This run uses the IHP SG13G2 PDK with a modified .lib file. The gates' delay, capacitance and power values were changed, so the results differ from those of the original IHP SG13G2. The other PDK files (.lef, .gds, wire RC) are unchanged.

===== config.mk =====
export PLATFORM = ihp-sg13g2
export DESIGN_NAME = modular_inverse
export DESIGN_NICKNAME = d
export VERILOG_FILES = /design/src/rtl/modular_inverse.sv
export SDC_FILE = /design/constraint.sdc
export NUM_CORES = 1
export LEC_CHECK = 0
export BUFFER_PORTS_ARGS = -buffer_cell sg13g2_buf_2
export CAP_MARGIN = 20
export CORE_AREA = 25 25 155 107
export DETAILED_ROUTE_END_ITERATION = 8
export DIE_AREA = 0 0 180 132
export GPL_ROUTABILITY_DRIVEN = 0
export HOLD_SLACK_MARGIN = 0.12
export LIB_FILES = /design/modified/sg13g2_stdcell_typ_1p20V_25C.lib
export PLACE_DENSITY = 0.53
export SLEW_MARGIN = 20
export SYNTH_ARGS = -nofsm -noshare
export SYNTH_HDL_FRONTEND = slang
export SYNTH_SLANG_ARGS = --single-unit

===== constraint.sdc =====
create_clock -name clk -period 6.94 [get_ports clk]
set_clock_uncertainty 0.2 [all_clocks]
set_input_delay 1.041 -clock clk [delete_from_list [all_inputs] [get_ports clk]]
set_output_delay 1.041 -clock clk [all_outputs]
set_load 0.01 [all_outputs]

===== src/rtl/modular_inverse.sv =====
// ----------------------------------------------------------------------------
// modular_inverse
//
// Finds the multiplicative inverse of a 3-bit operand X modulo a 3-bit
// modulus Z by iterative search. The operand is first reduced below the
// modulus by repeated subtraction. The block then walks k = 1, 2, ... while
// keeping acc = k*x mod z. The first k with acc == 1 is the inverse. If k
// reaches z-1 without a hit, no inverse exists.
//
// Ports
//   clk    : rising-edge clock
//   reset  : synchronous, active-high reset
//   start  : request pulse, accepted only while idle
//   X      : operand whose inverse is wanted (captured on accept)
//   Z      : modulus (captured on accept)
//   Y      : inverse of X mod Z when valid=1, otherwise 0
//   valid  : 1 when an inverse exists and Y holds it
//   done   : one-cycle completion pulse (state DONE)
//   busy   : high while the search is in progress
//   state  : debug state code (IDLE=0, CHECK=1, REDUCE=2, STEP=3, DONE=4)
// ----------------------------------------------------------------------------
module modular_inverse (
    input  logic       clk,
    input  logic       reset,
    input  logic       start,
    input  logic [2:0] X,
    input  logic [2:0] Z,
    output logic [2:0] Y,
    output logic       valid,
    output logic       done,
    output logic       busy,
    output logic [3:0] state
);

    typedef enum logic [3:0] {
        IDLE   = 4'd0,
        CHECK  = 4'd1,
        REDUCE = 4'd2,
        STEP   = 4'd3,
        DONE   = 4'd4
    } state_t;

    state_t     cur_state, nxt_state;

    logic [2:0] xr, xr_nxt;
    logic [2:0] zr, zr_nxt;
    logic [2:0] k, k_nxt;
    logic [3:0] acc, acc_nxt;
    logic [2:0] y_reg, y_nxt;
    logic       valid_reg, valid_nxt;

    // acc and xr are both below zr during STEP, so their sum is at most 12
    // and a single conditional subtraction of zr brings it back into range.
    logic [3:0] acc_sum;
    logic [3:0] acc_mod;

    // Register every piece of state on the rising edge. Reset forces the
    // whole block back to a clean idle condition, which also aborts any
    // search in flight without producing a done pulse.
    always_ff @(posedge clk) begin
        if (reset) begin
            cur_state <= IDLE;
            xr        <= 3'd0;
            zr        <= 3'd0;
            k         <= 3'd0;
            acc       <= 4'd0;
            y_reg     <= 3'd0;
            valid_reg <= 1'b0;
        end else begin
            cur_state <= nxt_state;
            xr        <= xr_nxt;
            zr        <= zr_nxt;
            k         <= k_nxt;
            acc       <= acc_nxt;
            y_reg     <= y_nxt;
            valid_reg <= valid_nxt;
        end
    end

    // Next-state and datapath updates. Every register holds by default, so
    // captures and results only change where a state explicitly says so.
    always_comb begin
        nxt_state = cur_state;
        xr_nxt    = xr;
        zr_nxt    = zr;
        k_nxt     = k;
        acc_nxt   = acc;
        y_nxt     = y_reg;
        valid_nxt = valid_reg;

        acc_sum = acc + {1'b0, xr};
        acc_mod = (acc_sum >= {1'b0, zr}) ? (acc_sum - {1'b0, zr}) : acc_sum;

        case (cur_state)
            IDLE: begin
                if (start) begin
                    xr_nxt    = X;
                    zr_nxt    = Z;
                    y_nxt     = 3'd0;
                    valid_nxt = 1'b0;
                    nxt_state = CHECK;
                end
            end

            // Moduli 0 and 1 have no meaningful inverse.
            CHECK: begin
                if (zr < 3'd2) begin
                    y_nxt     = 3'd0;
                    valid_nxt = 1'b0;
                    nxt_state = DONE;
                end else begin
                    nxt_state = REDUCE;
                end
            end

            // One subtraction per cycle until xr < zr. An operand that is a
            // multiple of the modulus reduces to 0 and has no inverse.
            REDUCE: begin
                if (xr >= zr) begin
                    xr_nxt = xr - zr;
                end else if (xr == 3'd0) begin
                    y_nxt     = 3'd0;
                    valid_nxt = 1'b0;
                    nxt_state = DONE;
                end else begin
                    acc_nxt   = {1'b0, xr};
                    k_nxt     = 3'd1;
                    nxt_state = STEP;
                end
            end

            // acc tracks k*xr mod zr. zr is at least 2 here, so zr-1 is safe.
            STEP: begin
                if (acc == 4'd1) begin
                    y_nxt     = k;
                    valid_nxt = 1'b1;
                    nxt_state = DONE;
                end else if (k == (zr - 3'd1)) begin
                    y_nxt     = 3'd0;
                    valid_nxt = 1'b0;
                    nxt_state = DONE;
                end else begin
                    acc_nxt = acc_mod;
                    k_nxt   = k + 3'd1;
                end
            end

            DONE: begin
                nxt_state = IDLE;
            end

            default: begin
                nxt_state = IDLE;
            end
        endcase
    end

    // Status outputs decode directly from the current state.
    always_comb begin
        done  = (cur_state == DONE);
        busy  = (cur_state == CHECK) || (cur_state == REDUCE) || (cur_state == STEP);
        state = cur_state;
        Y     = y_reg;
        valid = valid_reg;
    end

endmodule


===== ihp-sg13g2_excerpts/config.mk =====
# Some lines of ihp-sg13g2/config.mk
# The design's config.mk overrides what is set with ?=.
export DONT_USE_CELLS += \
sg13g2_lgcp_1 \
sg13g2_sighold \
sg13g2_slgcp_1 \
sg13g2_dfrbp_2
export IO_PLACER_V ?= Metal2
export IO_PLACER_H ?= Metal3
export MIN_ROUTING_LAYER    ?= Metal2
export MAX_ROUTING_LAYER    ?= Metal5

===== ihp-sg13g2_excerpts/tech.lef =====
# Some lines of ihp-sg13g2/lef/sg13g2_tech.lef
LAYER Metal1
  TYPE ROUTING ;
  DIRECTION HORIZONTAL ;
  PITCH 0.42 ;
  WIDTH 0.16 ;
END Metal1
LAYER Metal2
  TYPE ROUTING ;
  DIRECTION VERTICAL ;
  PITCH 0.48 ;
  WIDTH 0.20 ;
END Metal2
LAYER Metal3
  TYPE ROUTING ;
  DIRECTION HORIZONTAL ;
  PITCH 0.42 ;
  WIDTH 0.20 ;
END Metal3
LAYER Metal4
  TYPE ROUTING ;
  DIRECTION VERTICAL ;
  PITCH 0.48 ;
  WIDTH 0.20 ;
END Metal4
LAYER Metal5
  TYPE ROUTING ;
  DIRECTION HORIZONTAL ;
  PITCH 0.42 ;
  WIDTH 0.20 ;
END Metal5
# Some lines of ihp-sg13g2/lef/sg13g2_stdcell.lef
SITE CoreSite
  CLASS CORE ;
  SIZE 0.48 BY 3.78 ;
END CoreSite

===== ihp-sg13g2_excerpts/setRC.tcl =====
# Some lines of ihp-sg13g2/setRC.tcl
# kohm/um and pF/um, for estimates until the routed wires are extracted.
set_layer_rc -layer Metal2 -resistance 2.53519E-03 -capacitance 1.69121E-04
set_layer_rc -layer Metal3 -resistance 1.54329E-03 -capacitance 1.82832E-04
set_layer_rc -layer Metal4 -resistance 6.31424E-04 -capacitance 1.66454E-04
set_layer_rc -layer Metal5 -resistance 6.84051E-04 -capacitance 8.57431E-05
set_wire_rc -signal -resistance 2.07259E-03 -capacitance 1.73072E-04
set_wire_rc -clock -resistance 2.48603E-03 -capacitance 1.44812E-04

===== ihp-sg13g2_excerpts/modified/cells.lib =====
/* modified .lib: these are not the original PDK's values */
/* Excerpt of the modified library that the flow read. Cells: for some kinds of gate, the type with
   the most total area after synthesis. Some cells of the worst setup path after synthesis are
   included. Some of that path's arcs have their delay table, with only the index points near the
   path's slews and loads. Of an arc's conditions, only those that set its delay on the path are
   kept. The other tables are samples, cut to their first index points. Other cells, attributes and
   tables are omitted. */
/* /design/modified/sg13g2_stdcell_typ_1p20V_25C.lib (modified) */
library (sg13g2_stdcell_typ_1p20V_25C) {
  delay_model : table_lookup;
  capacitive_load_unit (1,pf);
  leakage_power_unit : "1pW";
  time_unit : "1ns";
  voltage_unit : "1V";
  nom_voltage : 1.2;
  power_lut_template (POWER_7x7ds1) {
    variable_1 : input_transition_time;
    variable_2 : total_output_net_capacitance;
  }
  lu_table_template (TIMING_DELAY_7x7ds1) {
    variable_1 : input_net_transition;
    variable_2 : total_output_net_capacitance;
  }
  power_lut_template (passive_POWER_7x1ds1) {
    variable_1 : input_transition_time;
  }
  cell (sg13g2_a21oi_1) {
    area : 9.072;
    cell_leakage_power : 62.9624;
    pin (Y) {
      direction : "output";
      function : "!((A1*A2)+B1)";
      internal_power () {
        related_pin : "B1";
        rise_power (POWER_7x7ds1) {
          index_1 ("0.0186, 0.0966");
          index_2 ("0.001, 0.0234");
          values ( \
            "0.00302055, 0.00362321", \
            "0.00294049, 0.00328801" \
          );
        }
      }
    }
    pin (A1) {
      direction : "input";
      capacitance : 0.00313448;
    }
    pin (A2) {
      direction : "input";
      capacitance : 0.00317147;
    }
    pin (B1) {
      direction : "input";
      capacitance : 0.00299342;
    }
  }
  cell (sg13g2_a221oi_1) {
    area : 14.5152;
    pin (Y) {
      direction : "output";
      function : "!((A1*A2)+(B1*B2)+C1)";
      timing () {
        related_pin : "A1";
        timing_sense : negative_unate;
        timing_type : combinational;
        when : "(A2 * B1 * !B2 * !C1)";
        cell_rise (TIMING_DELAY_7x7ds1) {
          index_1 ("0.0186, 0.0966");
          index_2 ("0.001, 0.0234");
          values ( \
            "0.166592, 0.479466", \
            "0.210814, 0.526968" \
          );
        }
      }
    }
    pin (A1) {
      direction : "input";
      capacitance : 0.00308521;
    }
    pin (A2) {
      direction : "input";
      capacitance : 0.00312257;
    }
    pin (B1) {
      direction : "input";
      capacitance : 0.00304151;
    }
    pin (B2) {
      direction : "input";
      capacitance : 0.00314141;
    }
    pin (C1) {
      direction : "input";
      capacitance : 0.00297014;
    }
  }
  cell (sg13g2_and2_1) {
    area : 9.072;
    cell_leakage_power : 121.097;
    pin (X) {
      direction : "output";
      function : "(A*B)";
      timing () {
        related_pin : "B";
        timing_sense : positive_unate;
        timing_type : combinational;
        cell_fall (TIMING_DELAY_7x7ds1) {
          index_1 ("0.0966, 0.174");
          index_2 ("0.001, 0.0234");
          values ( \
            "0.141181, 0.224775", \
            "0.17525, 0.260798" \
          );
        }
      }
    }
    pin (A) {
      direction : "input";
      capacitance : 0.00259341;
    }
    pin (B) {
      direction : "input";
      capacitance : 0.00258684;
    }
  }
  cell (sg13g2_buf_1) {
    area : 7.2576;
    cell_leakage_power : 50.7458;
    pin (X) {
      direction : "output";
      function : "A";
      timing () {
        related_pin : "A";
        timing_sense : positive_unate;
        timing_type : combinational;
        cell_rise (TIMING_DELAY_7x7ds1) {
          index_1 ("0.0186, 0.0966");
          index_2 ("0.001, 0.0234, 0.039");
          values ( \
            "0.0586471, 0.136072, 0.187491", \
            "0.0979097, 0.176089, 0.227592" \
          );
        }
      }
    }
    pin (A) {
      direction : "input";
      capacitance : 0.0026708;
    }
  }
  cell (sg13g2_dfrbpq_1) {
    area : 48.9888;
    cell_leakage_power : 352.256;
    pin (Q) {
      direction : "output";
      function : "IQ";
      timing () {
        related_pin : "CLK";
        timing_sense : non_unate;
        timing_type : rising_edge;
        cell_rise (TIMING_DELAY_7x7ds1) {
          index_1 ("0.0186, 0.0966");
          index_2 ("0.001, 0.0234");
          values ( \
            "0.300119, 0.425388", \
            "0.372255, 0.498628" \
          );
        }
      }
    }
    pin (CLK) {
      direction : "input";
      capacitance : 0.00285277;
      internal_power () {
        rise_power (passive_POWER_7x1ds1) {
          index_1 ("0.0186, 0.0966");
          values ( \
            "0.00938978, 0.00906142" \
          );
        }
      }
    }
    pin (D) {
      direction : "input";
      capacitance : 0.00146221;
    }
    pin (RESET_B) {
      direction : "input";
      capacitance : 0.00523926;
    }
    ff (IQ,IQN) {
      clear : "RESET_B'";
      clocked_on : "CLK";
      next_state : "D";
    }
  }
  cell (sg13g2_inv_1) {
    area : 5.4432;
    cell_leakage_power : 32.7617;
    pin (Y) {
      direction : "output";
      function : "!(A)";
      timing () {
        related_pin : "A";
        timing_sense : negative_unate;
        timing_type : combinational;
        cell_rise (TIMING_DELAY_7x7ds1) {
          index_1 ("0.0186, 0.0966");
          index_2 ("0.001, 0.0234, 0.039");
          values ( \
            "0.0271454, 0.112064, 0.169141", \
            "0.0525801, 0.16814, 0.227491" \
          );
        }
      }
    }
    pin (A) {
      direction : "input";
      capacitance : 0.00283878;
    }
  }
  cell (sg13g2_mux2_1) {
    area : 18.144;
    cell_leakage_power : 152.73;
    pin (X) {
      direction : "output";
      function : "(!S*A0)+(S*A1)";
      timing () {
        related_pin : "S";
        timing_sense : negative_unate;
        timing_type : combinational;
        when : "(A0 * !A1)";
        cell_fall (TIMING_DELAY_7x7ds1) {
          index_1 ("0.0966, 0.174, 0.3294");
          index_2 ("0.001, 0.0234, 0.039");
          values ( \
            "0.331945, 0.459334, 0.529295", \
            "0.373003, 0.500165, 0.570413", \
            "0.431899, 0.559243, 0.629298" \
          );
        }
      }
      internal_power () {
        related_pin : "S";
        rise_power (POWER_7x7ds1) {
          index_1 ("0.0186, 0.0966, 0.174");
          index_2 ("0.001, 0.0234");
          values ( \
            "0.0120721, 0.0125783", \
            "0.0119506, 0.0124312", \
            "0.0119091, 0.0122955" \
          );
        }
      }
    }
    pin (A0) {
      direction : "input";
      capacitance : 0.00372594;
    }
    pin (A1) {
      direction : "input";
      capacitance : 0.00386538;
    }
    pin (S) {
      direction : "input";
      capacitance : 0.00676742;
    }
  }
  cell (sg13g2_nand2_1) {
    area : 7.2576;
    cell_leakage_power : 66.6214;
    pin (Y) {
      direction : "output";
      function : "!(A*B)";
    }
    pin (A) {
      direction : "input";
      capacitance : 0.00323224;
    }
    pin (B) {
      direction : "input";
      capacitance : 0.00333549;
    }
  }
  cell (sg13g2_nand3_1) {
    area : 9.072;
    pin (Y) {
      direction : "output";
      function : "!(A*B*C)";
      timing () {
        related_pin : "C";
        timing_sense : negative_unate;
        timing_type : combinational;
        cell_fall (TIMING_DELAY_7x7ds1) {
          index_1 ("0.174, 0.3294, 0.6408, 1.263");
          index_2 ("0.001, 0.0234");
          values ( \
            "0.184795, 0.462839", \
            "0.228011, 0.546544", \
            "0.284399, 0.685184", \
            "0.353566, 0.898545" \
          );
        }
      }
    }
    pin (A) {
      direction : "input";
      capacitance : 0.00322534;
    }
    pin (B) {
      direction : "input";
      capacitance : 0.00337063;
    }
    pin (C) {
      direction : "input";
      capacitance : 0.00333667;
    }
  }
  cell (sg13g2_nor3_1) {
    area : 9.072;
    cell_leakage_power : 68.4606;
    pin (Y) {
      direction : "output";
      function : "!(A+B+C)";
    }
    pin (A) {
      direction : "input";
      capacitance : 0.00409493;
    }
    pin (B) {
      direction : "input";
      capacitance : 0.00411027;
    }
    pin (C) {
      direction : "input";
      capacitance : 0.00394231;
    }
  }
  cell (sg13g2_nor3_2) {
    area : 16.3296;
    pin (Y) {
      direction : "output";
      function : "!(A+B+C)";
      timing () {
        related_pin : "B";
        timing_sense : negative_unate;
        timing_type : combinational;
        cell_rise (TIMING_DELAY_7x7ds1) {
          index_1 ("0.0186, 0.0966, 0.174, 0.3294");
          index_2 ("0.001, 0.0468");
          values ( \
            "0.135218, 0.563036", \
            "0.186519, 0.62384", \
            "0.216952, 0.678571", \
            "0.254598, 0.783073" \
          );
        }
      }
    }
    pin (A) {
      direction : "input";
      capacitance : 0.00783318;
    }
    pin (B) {
      direction : "input";
      capacitance : 0.00782245;
    }
    pin (C) {
      direction : "input";
      capacitance : 0.00757772;
    }
  }
  cell (sg13g2_o21ai_1) {
    area : 9.072;
    cell_leakage_power : 67.1192;
    pin (Y) {
      direction : "output";
      function : "!((A1+A2)*B1)";
      timing () {
        related_pin : "A1";
        timing_sense : negative_unate;
        timing_type : combinational;
        cell_rise (TIMING_DELAY_7x7ds1) {
          index_1 ("0.0186, 0.0966, 0.174");
          index_2 ("0.001, 0.0234");
          values ( \
            "0.0761993, 0.254935", \
            "0.108697, 0.291876", \
            "0.129828, 0.323492" \
          );
        }
      }
    }
    pin (A1) {
      direction : "input";
      capacitance : 0.00350641;
    }
    pin (A2) {
      direction : "input";
      capacitance : 0.00347422;
    }
    pin (B1) {
      direction : "input";
      capacitance : 0.00333802;
    }
  }
  cell (sg13g2_or2_1) {
    area : 9.072;
    cell_leakage_power : 74.6817;
    pin (X) {
      direction : "output";
      function : "(A+B)";
      timing () {
        related_pin : "A";
        timing_sense : positive_unate;
        timing_type : combinational;
        cell_rise (TIMING_DELAY_7x7ds1) {
          index_1 ("0.0186, 0.0966, 0.174");
          index_2 ("0.001, 0.0234");
          values ( \
            "0.0992054, 0.21532", \
            "0.164614, 0.281649", \
            "0.206795, 0.325361" \
          );
        }
      }
    }
    pin (A) {
      direction : "input";
      capacitance : 0.00343156;
    }
    pin (B) {
      direction : "input";
      capacitance : 0.003193;
    }
  }
  cell (sg13g2_tiehi) {
    area : 7.2576;
    cell_leakage_power : 35.4203;
    pin (L_HI) {
      direction : "output";
      function : "1";
    }
  }
  cell (sg13g2_xnor2_1) {
    area : 14.5152;
    cell_leakage_power : 87.6452;
    pin (Y) {
      direction : "output";
      function : "!(A^B)";
      timing () {
        related_pin : "A";
        timing_sense : non_unate;
        timing_type : combinational;
        cell_rise (TIMING_DELAY_7x7ds1) {
          index_1 ("0.174, 0.3294");
          index_2 ("0.001, 0.0234");
          values ( \
            "0.201066, 0.500125", \
            "0.247416, 0.599889" \
          );
        }
      }
    }
    pin (A) {
      direction : "input";
      capacitance : 0.00747698;
    }
    pin (B) {
      direction : "input";
      capacitance : 0.00676745;
    }
  }
}

# results with the modified .lib
== Yosys cells after proc, flatten, opt, wreduce, memory -nomap -nowiden ==
Cells that the tools add are included.

* Add/sub/neg operators: 5
* $lt $le $gt $ge: 3
* Equality and inequality tests: 15
* Multiplexer cells: 35
* Reductions and logical operators: 12

{| class="wikitable"
|+ Operators with widths
! kind !! count
|-
| 2-to-1 mux 3 bit || 14
|-
| 2-to-1 mux 4 bit || 9
|-
| != test 2 bit (second input constant) || 8
|-
| one-hot mux 4 bit (4 select lines) || 1
|-
| one-hot mux 3 bit (2 select lines) || 2
|-
| one-hot mux 3 bit (4 select lines) || 1
|-
| equality test 4 x 1 -> 1 bit (second input constant) || 2
|-
| equality test 4 x 2 -> 1 bit (second input constant) || 2
|-
| one-hot mux 4 bit (2 select lines) || 1
|-
| 2-to-1 mux 1 bit || 6
|-
| AND reduction 3 bit || 2
|-
| AND reduction 6 bit || 1
|-
| AND reduction 5 bit || 1
|-
| adder 4 x 3 -> 4 bit || 1
|-
| equality test 4 x 3 -> 1 bit (second input constant) || 1
|-
| greater-or-equal comparator 4 x 3 -> 1 bit || 1
|-
| logical NOT 4 bit || 1
|-
| one-hot mux 1 bit (4 select lines) || 1
|-
| nonzero test 2 bit || 2
|-
| nonzero test 4 bit || 1
|-
| subtractor 4 x 3 -> 4 bit || 1
|-
| adder 3 x 1 -> 3 bit (second input constant) || 1
|-
| equality test 3 bit || 1
|-
| greater-or-equal comparator 3 bit || 1
|-
| 7 further kinds || 8
|}

* Flip-flop bits (word level): 21

== Logic depth before layout (Yosys ltp) ==
* Depth in word-level cells: 6
* Mapped depth: 9
* Gate-level depth less buffers: 8

== Worst setup path before layout ==
No wires, ideal clock.

* Path kind: register -> register
* Start point: register zr[2]
* End point: register k[2]
* Arrival: 2880 ps
* Required time: 6508 ps
* Slack: 3627 ps
* Stages on the path, launching flop included: 9
* Buffers on the path: 0
* Period minus slack after synthesis: 3313 ps
* Cells stage by stage: dfrbpq_1 -> xnor2_1 -> mux2_1 -> a221oi_1 -> a21oi_2 -> nor3_2 -> nand3_1 -> xnor2_1 -> and2_1

* Cells in the longest elaborated chain, start to end: 4
* Elaborated cells between the ends (all ways): 6
* Those cells by class: add/sub (1); order compare (1); eq/ne (3); reduce/logical (1)

{| class="wikitable"
|+ RTL lines
! element !! RTL line !! text
|-
| start, declared || 46 || <nowiki>logic [2:0] zr, zr_nxt;</nowiki>
|-
| start signal, assigned || 72 || <nowiki>zr <= zr_nxt;</nowiki>
|-
| subtractor 3 x 1 -> 3 bit || 138 || <nowiki>end else if (k == (zr - 3'd1)) begin</nowiki>
|-
| equality test 3 bit || 138 ||
|-
| != test 2 bit (no source line) || - ||
|-
| AND reduction 5 bit (no source line) * || - ||
|-
| end signal, assigned || 73 || <nowiki>k <= k_nxt;</nowiki>
|-
| end, declared || 47 || <nowiki>logic [2:0] k, k_nxt;</nowiki>
|}

Every way passes the cells marked *; elsewhere a longest branch is shown, timed or not.
A chain may end at the register's enable or synchronous reset.

== Final worst setup path ==
* Start point: register xr[1]
* End point: register acc[2]

* Cells in the longest elaborated chain, start to end: 6
* Elaborated cells between the ends (all ways): 12
* Those cells by class: add/sub (2); order compare (2); eq/ne (2); mux (4); reduce/logical (2)

{| class="wikitable"
|+ RTL lines
! element !! RTL line !! text
|-
| start, declared || 45 || <nowiki>logic [2:0] xr, xr_nxt;</nowiki>
|-
| start signal, assigned || 71 || <nowiki>xr <= xr_nxt;</nowiki>
|-
| adder 4 x 3 -> 4 bit || 91 || <nowiki>acc_sum = acc + {1'b0, xr};</nowiki>
|-
| subtractor 4 x 3 -> 4 bit / greater-or-equal comparator 4 x 3 -> 1 bit (equally long branches) || 92 || <nowiki>acc_mod = (acc_sum >= {1'b0, zr}) ? (acc_sum - {1'b0, zr}) : acc_sum;</nowiki>
|-
| 2-to-1 mux 4 bit || 92 ||
|-
| 2-to-1 mux 4 bit || 138 ||
|-
| 2-to-1 mux 4 bit || 134 || <nowiki>if (acc == 4'd1) begin</nowiki>
|-
| one-hot mux 4 bit (2 select lines) || 94 || <nowiki>case (cur_state)</nowiki>
|-
| end signal, assigned || 74 || <nowiki>acc <= acc_nxt;</nowiki>
|-
| end, declared || 48 || <nowiki>logic [3:0] acc, acc_nxt;</nowiki>
|}

Several ways; a longest one is shown, not always the timed one. The select of a mux whose other input is x is not followed.

== The excerpt's cells in the synthesized netlist ==
{| class="wikitable"
|+ Cells by type
! cell type !! count !! area (µm²)
|-
| dfrbpq_1 || 20 || 979.8
|-
| mux2_1 || 8 || 145.2
|-
| a21oi_1 || 15 || 136.1
|-
| and2_1 || 15 || 136.1
|-
| nor3_1 || 15 || 136.1
|-
| xnor2_1 || 9 || 130.6
|-
| o21ai_1 || 14 || 127.0
|-
| nand2_1 || 13 || 94.3
|-
| a221oi_1 || 5 || 72.6
|-
| buf_1 || 10 || 72.6
|-
| nand3_1 || 8 || 72.6
|-
| inv_1 || 13 || 70.8
|-
| or2_1 || 5 || 45.4
|-
| nor3_2 || 2 || 32.7
|-
| tiehi || 1 || 7.3
|-
| other types (15) || 70 || 720.0
|-
| total || 223 || 2978.9
|}

== Cell delays on the worst setup path before layout ==
No wires, ideal clock.

* Path kind: register -> register
* Launch clock arrival: 0.0000 ns

{| class="wikitable"
|+ Arc by arc
! cell type !! pins !! transitions !! input slew (ns) !! output load (pF) !! arc delay (ns)
|-
| dfrbpq_1 || CLK to Q || rise to rise || 0.0000 || 0.0218 || 0.3993
|-
| xnor2_1 || A to Y || rise to rise || 0.1866 || 0.0100 || 0.3272
|-
| mux2_1 || S to X || rise to fall || 0.2639 || 0.0031 || 0.4191
|-
| a221oi_1 || A1 to Y || fall to rise || 0.0744 || 0.0090 || 0.3110
|-
| a21oi_2 || A2 to Y || rise to fall || 0.2977 || 0.0113 || 0.2161
|-
| nor3_2 || B to Y || fall to rise || 0.1328 || 0.0257 || 0.4431
|-
| nand3_1 || C to Y || rise to fall || 0.4330 || 0.0067 || 0.3354
|-
| xnor2_1 || B to Y || fall to fall || 0.2195 || 0.0025 || 0.2842
|-
| and2_1 || B to X || fall to fall || 0.1002 || 0.0015 || 0.1445
|}

* Arrival: 2.8801 ns
* Required time: 6.5075 ns
* Slack: 3.6274 ns

# results with the modified .lib
==> impl_metrics.env <==
export IMPL_path_buf_inv=0
export IMPL_multi_input_area_um2=1804
export IMPL_clock_latency_ns=0.24
export IMPL_netlist_area_um2=2979
export IMPL_synthMuxAreaShare_pct=4.873
export IMPL_regMostFlops="acc"
export IMPL_drv_fanout=0
export IMPL_cts_path_max_buffers=2
export IMPL_cap_viol_max_count=0
export IMPL_first_global_vias=1698
export IMPL_die_h_um=132
export IMPL_ys_dominant_reg_cell="dfrbpq_1"
export IMPL_numPortBuffers=17
export IMPL_critPathLaunchType="flip-flop"
export IMPL_power_mw=0.2830
export IMPL_drv_slew=0
export IMPL_die_x_um=180
export IMPL_holdCritPathClass="reg2reg"
export IMPL_syn_inst=223
export IMPL_nFillCells=706
export IMPL_detail_route_vias_per_cell=6.072
export IMPL_p_leak_nw=268.2
export IMPL_postCtsHoldBufs=0
export IMPL_start_util_pct=29.07
export IMPL_slowest_delay_ns=0.74
export IMPL_taps=0
export IMPL_hold_path_end="valid"
export IMPL_slowest_stage="xnor2_1"
export IMPL_grt_overflow_total=0
export IMPL_synth_compound_area_share_pct=18.50
export IMPL_finalCritPeriodShare_pct=59.29
export IMPL_die_area_um2=23760
export IMPL_syn_area_per_cell_um2=13.36
export IMPL_timing_rr_end="acc[2]"
export IMPL_setup_ws_ns=2.825
export IMPL_yosys_register_bits=20
export IMPL_cts_tree="done"
export IMPL_ys_types=30
export IMPL_io_pins=19
export IMPL_antenna_found_initial=0
export IMPL_place_ws_ns=2.879
export IMPL_critPathTopFamily="compound AO/OA/AOI/OAI gates"
export IMPL_fin_setup_tns_ns=0
export IMPL_pwr_density_cell_nw_per_um2=85.06
export IMPL_cts_buffers_inserted=5
export IMPL_arrival_ns=3.81
export IMPL_yosysWarnings=1
export IMPL_area_growth_pct=11.69
export IMPL_max_slew_worst_pin_slew_ns=0.8824
export IMPL_postCtsSetupBuffers=0
export IMPL_postRouteAntennaNets=0
export IMPL_fmax_mhz=243.0
export IMPL_fin_util_pct=32.47
export IMPL_r2r_cells=8
export IMPL_num_vias=1603
export IMPL_grt_setup_unrepaired="false"
export IMPL_synthXorXnorAreaFrac_pct=4.873
export IMPL_wl_metal3_um=3565
export IMPL_drtIter0Drc=45
export IMPL_dr_pass1_iters=4
export IMPL_cp_cell_sequence="nor2b_1, nor3_1, a221oi_1, xnor2_1, nor3_1, a21o_1, a221oi_1, a21oi_1"
export IMPL_hold_viol=0
export IMPL_seq_area_frac_synth_pct=32.89
export IMPL_num_rows=21
export IMPL_nets=275
export IMPL_end_kind="flip-flop"
export IMPL_hp_start="valid"
export IMPL_htreeDepth=2
export IMPL_dp_hpwl_um=5214
export IMPL_relSlewSlack_pct=64.81
export IMPL_core_area_um2=10250
export IMPL_cts_root_buffer_cell="buf_4"
export IMPL_dpl_instance_area_um2=3255
export IMPL_wire_per_inst_um=24.35
export IMPL_max_vdd_ir_drop_uv=651.3
export IMPL_finalSetupViolations=0
export IMPL_ff_latch_area_um2=979.8
export IMPL_r2r_start="xr[1]"
export IMPL_worstSetupPathType="reg2reg"
export IMPL_crit_path_max_fanout=8
export IMPL_hold_depth=1
export IMPL_clk_pin_slew_ns=0.06
export IMPL_synth_comb_area_leader="simple AND/OR/NAND/NOR gates"
export IMPL_status="completed"
export IMPL_cts_resized=0
export IMPL_cts_sinks=20
export IMPL_largest_register_ffs=4
export IMPL_worst_endpoint_required_ns=6.63
export IMPL_grt_use_total_pct=3.767
export IMPL_min_period_ns=4.115
export IMPL_grt_pass1_wl_um=10310
export IMPL_wl_metal2_um=2789
export IMPL_wirelength_um=6429
export IMPL_grt_max_degree=9
export IMPL_wl_metal4_um=74
export IMPL_layout_drive_gt1_share_pct=9.848
export IMPL_drc=0
export IMPL_n_antenna_cell=0
export IMPL_fin_area_um2=3328
export IMPL_reg2reg_slack_ns=2.83
export IMPL_synth_simple_area_share_pct=32.28
[cells in the mapped netlist (5+ instances only)]
master,number,area [um2]
a21o_1,7,88.91
a21oi_1,15,136.1
a221oi_1,5,72.58
a22oi_1,9,97.64
and2_1,15,136.1
and3_1,5,63.50
buf_1,10,72.58
dfrbpq_1,20,979.8
inv_1,13,70.76
mux2_1,8,145.2
nand2_1,13,94.35
nand2b_1,5,45.36
nand3_1,8,72.58
nor2_1,16,116.1
nor2b_1,9,81.65
nor3_1,15,136.1
nor4_1,5,54.43
o21ai_1,14,127.0
or2_1,5,45.36
xnor2_1,9,130.6
[layout make-up]
cell class,count,area share (%)
clock buffers,5,2.181
inverters,13,2.126
multi-input cells,175,54.20
flip-flops and latches,20,29.44
tie cells,21,4.580
repair buffers,30,7.470
[worst max-delay path by stage]
stage	start	to	slack, ns	cells after the start
2_1_floorplan	zr[2]	k[2]	3.63	8
3_3_place_gp	zr[1]	k[2]	2.91	9
3_5_place_dp	zr[1]	k[2]	2.88	9
4_1_cts	zr[1]	k[2]	2.83	9
5_1_grt	xr[1]	acc[2]	2.42	8
6_report	xr[1]	acc[2]	2.83	8
[cells by family (layout without fill, tap and decap cells)]
group	count (synthesis)	after routing
buf+inv	26	48
xor+xnor	10	10
compound gates	52	52
mux	8	8
other cells	2	21
flops	20	20
simple gates	105	105
[cells in the final DEF, fill, tap and decap left out, drive strengths merged]
cell and n:
xor2 1, and2 15, nor3 17, nand2 13, buf 35, nand3b 2
mux2 8, a21o 7, a221oi 5, nand3 8, a21oi 17, or2 5
nor2b 9, o21ai 14, nand2b 5, and3 5, xnor2 9, inv 13
tiehi 20, tielo 1, nand4 3, a22oi 9, dfrbpq 20, nor2 16
nor4 5, or3 2
[through the flow]
stage               hold WS [ns]  std cells
floorplan                 0.4056        242
global placement          0.3714        259
detailed placement        0.3772        259
CTS                       0.4038        264
global route              0.4322        264
finish                    0.3931        264
[per-layer routing]
layer / GRT usage (%) / vias to the layer above / part of all wire [%]
Metal5: 0 / - / 0
Metal4: 0 / 0 / 1.2
Metal3: 7.594 / 17 / 55
Metal2: 7.388 / 731 / 43
Metal1: - / 855 / -
[where the power goes]
group | internal (mW) | total [mW] | switching [mW]
logic | 0.0356 | 0.0817 | 0.0461
registers | 0.139 | 0.147 | 0.00753
clock network | 0.0265 | 0.0545 | 0.0278
(Power assumes the default switching activity.)
